### src/rtl/fpn_multiplier.sv
// Multi-cycle sign/exponent/mantissa floating-point multiplier with a start/done handshake.
// Define FPN_MUL_RNE_EN to round to nearest even. Without it the result is truncated.
module fpn_multiplier #(
    parameter int EXP_W = 4,
    parameter int MAN_W = 3,
    parameter int BIAS  = 2**(EXP_W-1)-1
) (
    input  logic                     clk,
    input  logic                     rst_n,
    input  logic                     start_mul,
    input  logic [EXP_W+MAN_W:0]     a,
    input  logic [EXP_W+MAN_W:0]     b,
    output logic                     busy,
    output logic                     done_mul,
    output logic [EXP_W+MAN_W:0]     product,
    output logic [2:0]               flags
);

    localparam int W     = 1 + EXP_W + MAN_W;
    localparam int SIG_W = 2*MAN_W + 2;
    localparam int E_W   = EXP_W + 2;

    typedef enum logic [2:0] {
        S_IDLE, S_CHECK, S_MUL, S_NORM, S_ROUND, S_DONE
    } state_t;

    state_t             state_q, state_d;
    logic [W-1:0]       a_q, a_d, b_q, b_d;
    logic               sign_q, sign_d;
    logic [SIG_W-1:0]   sig_q, sig_d;
    logic [E_W-1:0]     e_q, e_d;
    logic [MAN_W-1:0]   m_q, m_d;
    logic               g_q, g_d, s_q, s_d;
    logic [W-1:0]       prod_q, prod_d;
    logic [2:0]         flags_q, flags_d;

    logic               sa, sb, sign_ab;
    logic [EXP_W-1:0]   ea, eb;
    logic [MAN_W-1:0]   ma, mb;
    logic               a_zero, a_inf, a_nan, b_zero, b_inf, b_nan;

    assign {sa, ea, ma} = a_q;
    assign {sb, eb, mb} = b_q;
    assign sign_ab = sa ^ sb;

    // Exponent zero covers subnormals too: they are flushed to zero.
    assign a_zero = (ea == '0);
    assign b_zero = (eb == '0);
    assign a_inf  = (&ea) && (ma == '0);
    assign b_inf  = (&eb) && (mb == '0);
    assign a_nan  = (&ea) && (ma != '0);
    assign b_nan  = (&eb) && (mb != '0);

    logic               rnd_inc;
    logic [MAN_W:0]     m_rnd;
    logic [E_W-1:0]     e_rnd;
    logic [MAN_W-1:0]   m_out;
    logic               ovf, unf;

`ifdef FPN_MUL_RNE_EN
    assign rnd_inc = g_q & (s_q | m_q[0]);
`else
    logic unused_rnd;
    assign rnd_inc    = 1'b0;
    assign unused_rnd = &{1'b0, g_q, s_q};
`endif

    // e_rnd is two's complement; test the sign bit explicitly instead of signed compares.
    assign m_rnd = {1'b0, m_q} + (MAN_W+1)'(rnd_inc);
    assign e_rnd = m_rnd[MAN_W] ? e_q + E_W'(1) : e_q;
    assign m_out = m_rnd[MAN_W] ? '0 : m_rnd[MAN_W-1:0];
    assign ovf   = !e_rnd[E_W-1] && (e_rnd >= E_W'(2**EXP_W - 1));
    assign unf   = e_rnd[E_W-1] || (e_rnd == '0);

    always_comb begin
        state_d = state_q;
        a_d     = a_q;
        b_d     = b_q;
        sign_d  = sign_q;
        sig_d   = sig_q;
        e_d     = e_q;
        m_d     = m_q;
        g_d     = g_q;
        s_d     = s_q;
        prod_d  = prod_q;
        flags_d = flags_q;
        case (state_q)
            S_IDLE: begin
                if (start_mul) begin
                    a_d     = a;
                    b_d     = b;
                    state_d = S_CHECK;
                end
            end
            S_CHECK: begin
                sign_d  = sign_ab;
                state_d = S_DONE;
                if (a_nan || b_nan || (a_inf && b_zero) || (a_zero && b_inf)) begin
                    prod_d  = '1;
                    flags_d = 3'b100;
                end else if (a_inf || b_inf) begin
                    prod_d  = {sign_ab, {EXP_W{1'b1}}, {MAN_W{1'b0}}};
                    flags_d = 3'b000;
                end else if (a_zero || b_zero) begin
                    prod_d  = {sign_ab, {(W-1){1'b0}}};
                    flags_d = 3'b000;
                end else begin
                    state_d = S_MUL;
                end
            end
            S_MUL: begin
                sig_d   = SIG_W'({1'b1, ma}) * SIG_W'({1'b1, mb});
                e_d     = E_W'(ea) + E_W'(eb) - E_W'(BIAS);
                state_d = S_NORM;
            end
            S_NORM: begin
                if (sig_q[SIG_W-1]) begin
                    e_d = e_q + E_W'(1);
                    m_d = sig_q[2*MAN_W:MAN_W+1];
                    g_d = sig_q[MAN_W];
                    s_d = |sig_q[MAN_W-1:0];
                end else begin
                    m_d = sig_q[2*MAN_W-1:MAN_W];
                    g_d = sig_q[MAN_W-1];
                    s_d = |sig_q[MAN_W-2:0];
                end
                state_d = S_ROUND;
            end
            S_ROUND: begin
                if (ovf) begin
                    prod_d  = {sign_q, {EXP_W{1'b1}}, {MAN_W{1'b0}}};
                    flags_d = 3'b010;
                end else if (unf) begin
                    prod_d  = {sign_q, {(W-1){1'b0}}};
                    flags_d = 3'b001;
                end else begin
                    prod_d  = {sign_q, e_rnd[EXP_W-1:0], m_out};
                    flags_d = 3'b000;
                end
                state_d = S_DONE;
            end
            S_DONE: begin
                if (!start_mul) state_d = S_IDLE;
            end
            default: state_d = S_IDLE;
        endcase
    end

    always_ff @(posedge clk) begin
        if (!rst_n) begin
            state_q <= S_IDLE;
            a_q     <= '0;
            b_q     <= '0;
            sign_q  <= 1'b0;
            sig_q   <= '0;
            e_q     <= '0;
            m_q     <= '0;
            g_q     <= 1'b0;
            s_q     <= 1'b0;
            prod_q  <= '0;
            flags_q <= '0;
        end else begin
            state_q <= state_d;
            a_q     <= a_d;
            b_q     <= b_d;
            sign_q  <= sign_d;
            sig_q   <= sig_d;
            e_q     <= e_d;
            m_q     <= m_d;
            g_q     <= g_d;
            s_q     <= s_d;
            prod_q  <= prod_d;
            flags_q <= flags_d;
        end
    end

    assign busy     = (state_q != S_IDLE);
    assign done_mul = (state_q == S_DONE);
    assign product  = prod_q;
    assign flags    = flags_q;

endmodule

### config.mk
export PLATFORM = ihp-sg13g2
export DESIGN_NAME = fpn_multiplier
export DESIGN_NICKNAME = d
export VERILOG_FILES = /design/src/rtl/fpn_multiplier.sv
export SDC_FILE = /design/constraint.sdc
export NUM_CORES = 1
export LEC_CHECK = 0
export ABC_AREA = 1
export BUFFER_PORTS_ARGS = -buffer_cell sg13g2_buf_2
export CORE_MARGIN = 24
export CORE_UTILIZATION = 45
export DETAILED_ROUTE_END_ITERATION = 7
export PLACE_DENSITY = 0.69
export SLEW_MARGIN = 20
export SYNTH_ARGS = -nofsm -noshare
export SYNTH_HDL_FRONTEND = slang
export SYNTH_SLANG_ARGS = --single-unit
### constraint.sdc
create_clock -name clk -period 1.7 [get_ports clk]
set_clock_uncertainty 0.15 [all_clocks]
set_input_delay 0.17 -clock clk [delete_from_list [all_inputs] [get_ports clk]]
set_output_delay 0.17 -clock clk [all_outputs]
set_load 0.01 [all_outputs]
==> metrics, run 1 <==
CTS tree=built; final setup margin=214 ps; Routed Antenna Nets=0; Multi-input gate area=2330 um^2; clock tree buffer depth=2; leakage power=291 nW; GRT Util Overall=0.0546; Clock transition at path regs=50 ps; sequential share of the synthesized area=0.452; RSZ-0062 raised after global routing=false; Worst Max-Slew Pin Slew=346 ps; Slew Limit Fails=0; Metal2 WL=4650 um; total number of vias=2,510; wire length on Metal3=4080 um; Slew headroom=0.862; Top FF cell, synth=dfrbpq_1; total CTS buffers=9; worst hold path class=input pin to flop; crit path cell chain=inv_1 -> nand4_1 -> nand2_1 -> nand2b_1 -> nand2_1 -> nand2_2 -> buf_1 -> o21ai_1 -> a21oi_1; fillers=582; RD Place Congestion=0.493; Synth Area per Inst=14.0 um^2; H-Tree Depth=3; clock latency on the worst-skew pair=240 ps; most used cell along the critical path=nand2_1; Final setup viols=0; first-pass GRT wire length=14,700 um; Synth cell types=30; minimum clock period=1490 ps; die area=23,100 um^2; detailed-route wire length=8970 um; worst-path fanout max=8; Area Overhead vs Synth=22.0%; I/O pin cnt=32; WP data arrival=1440 ps; drt first pass iters=4; Post-Synthesis Cells=349; Seq. cell area=2200 um^2; Metal4 wire len=240 um; status=finished, final reports clean; Synth area leader=dfrbpq_1; pre-CTS setup slack=153 ps; total negative slack=0 ps; Worst Hold Slack=8.78 ps; IO Port Bufs=31; largest cells by area after synthesis=dfrbpq_1, a21oi_1, o21ai_1; DR WL/cell=19.5 um; DP Wirelength=7060 um; Fmax=0.673 GHz; pins over their fanout limit=0; site row count=26; VDD IR max=7180 uV; Post-Layout Inst Area=5950 um^2; Worst EP required=1660 ps; startpoint types=flop; ant diodes=0; Tap Count=0; DRC Markers=0; Setup CP Type=flop to flop; routed vias/inst=5.46; gr ovfl total=0; Worst Setup End Kind=flop; clock tree sinks=45; postcts setup bufs=0; Initial Util=0.479; CP Buf/Inv Count=2; layout cell share with drive strength beyond 1=0.161; vias in the first global route=2,513; Period Utilization, post-route=0.874; root buffer cell=buf_4; Pwr per Cell Area=577 nW/um^2; crit-path max cell delay=220 ps; number of synthesized register bits=45; Fin. Hold Viols=0; largest net degree at the start of global routing=9; chip height=152 um; Iter 0 DRT Violations=105; Synth warnings=1; number of nets in the layout=478; Placeable Area=10,200 um^2; Cell Area, Placed=5530 um^2; Synth top area share=0.452; Die W=152 um; initial antenna violation count=0; Post-Syn Area=4880 um^2; Max Cap Viol=0; critical path's top delay family=simple AND/OR/NAND/NOR gates; CP max stage cell=nand4_1
-- state kept, by name, indices dropped and copies added, names as in the netlist --
| register | flops |
|---|---|
| a_q | 8 |
| b_q | 8 |
| product | 8 |
| e_q | 6 |
| sig_q | 5 |
| flags | 3 |
| m_q | 3 |
| state_q | 3 |
| sign_q | 1 |
-- cells in the mapped netlist (2+ instances only) --
library cell / instances
a21oi_1: 56
a21oi_2: 4
a221oi_1: 4
buf_1: 8
dfrbpq_1: 45
inv_1: 40
inv_2: 5
nand2_1: 36
nand2_2: 12
nand2b_1: 3
nand3_1: 21
nand4_1: 2
nor2_1: 22
nor2_2: 3
nor2b_1: 5
nor2b_2: 2
nor3_1: 5
nor3_2: 3
nor4_1: 3
o21ai_1: 52
xnor2_1: 6
xor2_1: 4
-- cell type report --
type,instances,share of cell area
Clock buffer,9,0.0220
Clock inverter,3,0.00274
Inverter,46,0.0445
Multi-Input combinational cell,247,0.392
Sequential cell,45,0.370
Tie cell,45,0.0549
Timing Repair Buffer,65,0.114
-- cells by family (layout without fill, tap and decap cells) --
| kind of cell | after synthesis | in the layout | synth area share |
|---|---|---|---|
| AND/OR/NAND/NOR | 120 | 120 | 0.219 |
| AO/OA/AOI/OAI | 117 | 117 | 0.227 |
| buffers and inverters | 56 | 123 | 0.0710 |
| flip-flops | 45 | 45 | 0.452 |
| XOR/XNOR | 10 | 10 | 0.0298 |
| other | 1 | 45 | 0.00149 |
-- where the power goes --
part	internal, mW	switching [mW]	total, mW
logic	0.410	0.648	1.06
registers	1.79	0.145	1.94
clock network	0.200	0.241	0.441
total	2.40	1.03	3.44
-- cells in the final DEF (no fill, tap or decap), drive strengths merged --
cell type	netlist	final
a21oi	60	60
buf	10	58
o21ai	52	52
inv	46	49
nand2	48	48
dfrbpq	45	45
tiehi	1	45
nor2	25	25
nand3	21	21
dlygate4sd3	0	16
nor3	8	8
nor2b	7	7
xnor2	6	6
xor2	4	4
a221oi	4	4
nor4	4	4
nand2b	3	3
nand4	2	2
a22oi	1	1
and3	1	1
nand3b	1	1
-- stage by stage --
stage,util,instances,power [mW]
after floorplan,-,393,2.68
after global placement,0.543,432,2.97
after detailed placement,0.543,432,2.99
after CTS,0.580,458,3.46
after global routing,0.584,460,3.67
final,0.584,460,3.44
-- repair_timing --
item,in CTS,in global routing
setup endpoints to repair,0,1
hold buffers,14,2
endpoints found under the hold margin,13,2
gates resized for setup,0,1
-- final timing paths --
kind,startpoint,endpoint,slack [ps],cells past startpoint
min,a[6],a_q[6],9,3
max reg2reg,a_q[4],product[5],210,9
max,a_q[4],product[5],210,9
min reg2reg,a_q[7],a_q[7],150,2
-- metal layers --
| metal | global-route usage | share of wire |
|---|---|---|
| Metal2 | 0.138 | 0.52 |
| Metal3 | 0.0865 | 0.45 |
| Metal4 | 0 | 0.027 |
| Metal5 | 0 | 0 |
-- tightest hold or removal path: cells and delay by family --
kind | cells | cell delay (ps)
AOI/OAI and AO/OA | 2 | 110
buffers and inverters | 1 | 50
(Power assumes the default switching activity.)
==> run 2, diff against run 1 <==
--- a/config.mk
+++ b/config.mk
@@ -11,6 +11,7 @@
 export CORE_UTILIZATION = 45
 export DETAILED_ROUTE_END_ITERATION = 7
 export PLACE_DENSITY = 0.69
+export RECOVER_POWER = 25
 export SLEW_MARGIN = 20
 export SYNTH_ARGS = -nofsm -noshare
 export SYNTH_HDL_FRONTEND = slang
==> run 2 against run 1 <==
Against the previous run:
- design area fell by 0.34%
- hold slack is essentially flat
- core utilization fell by 0.20 points
- critical path depth did not move
- clock power barely moved
- wire length fell by 0.42%
- setup slack better by 4.5 ps
- flip-flop and latch count unchanged
- sequential power about the same
- combinational power barely moved
- largest cell class unchanged
- highest routed layer unchanged
==> metrics, run 2 (synthesis results as in run 1) <==
status=finished, final reports clean; RD Place Congestion=0.493; Slew Limit Fails=0; pins over their fanout limit=0; initial antenna violation count=0; minimum clock period=1480 ps; Initial Util=0.479; DRC Markers=0; clock tree sinks=45; RSZ-0062 raised after global routing=false; total CTS buffers=9; CP max stage cell=nand4_1; fillers=588; clock latency on the worst-skew pair=240 ps; Clock transition at path regs=50 ps; vias in the first global route=2,513; R2R cell count=9; commonest non-fill, non-tap cell in the layout=a21oi_1; CTS tree=built; Worst R2R Start=a_q[4]; drt first pass iters=4; Metal4 wire len=241 um; Slew headroom=0.861; GRT Util Overall=0.0546; CP startpoint=a_q[4]; most used cell along the critical path=nand2_1; Metal2 WL=4630 um; CP Buf/Inv Count=2; total number of vias=2,503; R2R setup slack=220 ps; Max Cap Viol=0; largest net degree at the start of global routing=9; Worst Setup End Kind=flop; Iter 0 DRT Violations=104; fin cells=460; Die W=152 um; Area Overhead vs Synth=21.6%; H-Tree Depth=3; routed vias/inst=5.44; crit-path max cell delay=220 ps; WP depth=9; Period Utilization, post-route=0.871; root buffer cell=buf_4; Worst Max-Slew Pin Slew=348 ps; Setup crit end=product[5]; layout cell share with drive strength beyond 1=0.137; critical path's top delay family=simple AND/OR/NAND/NOR gates; site row count=26; wire length on Metal3=4060 um; clock tree buffer depth=2; worst-path fanout max=8; first-pass GRT wire length=14,700 um; most frequent cells in the layout=a21oi_1, o21ai_1, dfrbpq_1, tiehi, inv_1; worst hold path class=input pin to flop; gr ovfl total=0; I/O pin cnt=32; Tap Count=0; chip height=152 um; number of nets in the layout=478; crit path cell chain=inv_1 -> nand4_1 -> nand2_1 -> nand2b_1 -> nand2_1 -> nand2_2 -> buf_1 -> o21ai_1 -> a21oi_1; die area=23,100 um^2; startpoint types=flop; Pwr per Cell Area=576 nW/um^2; DP Wirelength=7060 um; Fmax=0.675 GHz; leakage power=290 nW; total negative slack=0 ps; Reg2Reg Capture Point=product[5]; VDD IR max=7180 uV; Worst Hold Slack=8.84 ps; Setup CP Type=flop to flop; IO Port Bufs=31; DR WL/cell=19.4 um; Placeable Area=10,200 um^2; Fin. Hold Viols=0; Inst Count DP=432; ant diodes=0; Worst EP required=1660 ps; Routed Antenna Nets=0; Max Used Layer=Metal4; WP data arrival=1440 ps; detailed-route wire length=8930 um; Final setup viols=0; Final Util=0.582
[run 2: cell types whose count changed in the layout (fill, tap and decap cells not counted)]
cell,delta
buf_1,+11
buf_2,-11
[run 2: per-layer routing]
layer	GRT usage	up-vias
Metal3	0.0865	45
Metal5	0	-
Metal2	0.138	1073
Metal4	0	0
Metal1	-	1385
[run 2: what timing repair did]
item                                   CTS  global route
hold buffers                            14             2
setup endpoints to repair                0             1
setup buffers                            0             0
gates resized for setup                  0             1
endpoints found under the hold margin   13             2
[run 2: worst min-delay path by stage]
stage | start | endpoint | slack, ps | depth (start not counted)
2_1_floorplan | a_q[7] | a_q[7] | 120 | 2
3_3_place_gp | a_q[7] | a_q[7] | 140 | 2
3_5_place_dp | a_q[7] | a_q[7] | 140 | 2
4_1_cts | a[6] | a_q[6] | 2 | 3
5_1_grt | start_mul | state_q[0] | 10 | 3
6_report | a[6] | a_q[6] | 9 | 3
[run 2: area by class of cell]
class | count | area, um^2 | share of cell area
clock inverter | 3 | 16.3 | 0.00275
inverter | 46 | 265 | 0.0447
tie | 45 | 327 | 0.0551
timing repair buffer | 65 | 657 | 0.111
clock buffer | 9 | 131 | 0.0220
sequential | 45 | 2200 | 0.372
multi-input combinational | 247 | 2330 | 0.393
[run 2: through the flow]
stage | worst slack (ps) | instance area [um^2] | power [mW]
2_1_floorplan | 428 | 5200 | 2.68
3_3_place_gp | 187 | 5530 | 2.97
3_5_place_dp | 153 | 5530 | 2.99
4_1_cts | 136 | 5910 | 3.46
5_1_grt | 76.1 | 5930 | 3.66
6_report | 219 | 5930 | 3.42
[run 2: report_power, final]
group | internal (mW) | total [mW] | switching, mW
clock | 0.200 | 0.441 | 0.241
sequential | 1.79 | 1.93 | 0.143
combinational | 0.393 | 1.04 | 0.647
[run 2: worst register-to-register path: cells and delay by family, from the launching register on]
| family | cells | stage delay, ps |
|---|---|---|
| simple gates | 5 | 630 |
| buf+inv | 2 | 240 |
| flops | 1 | 200 |
| compound gates | 2 | 140 |
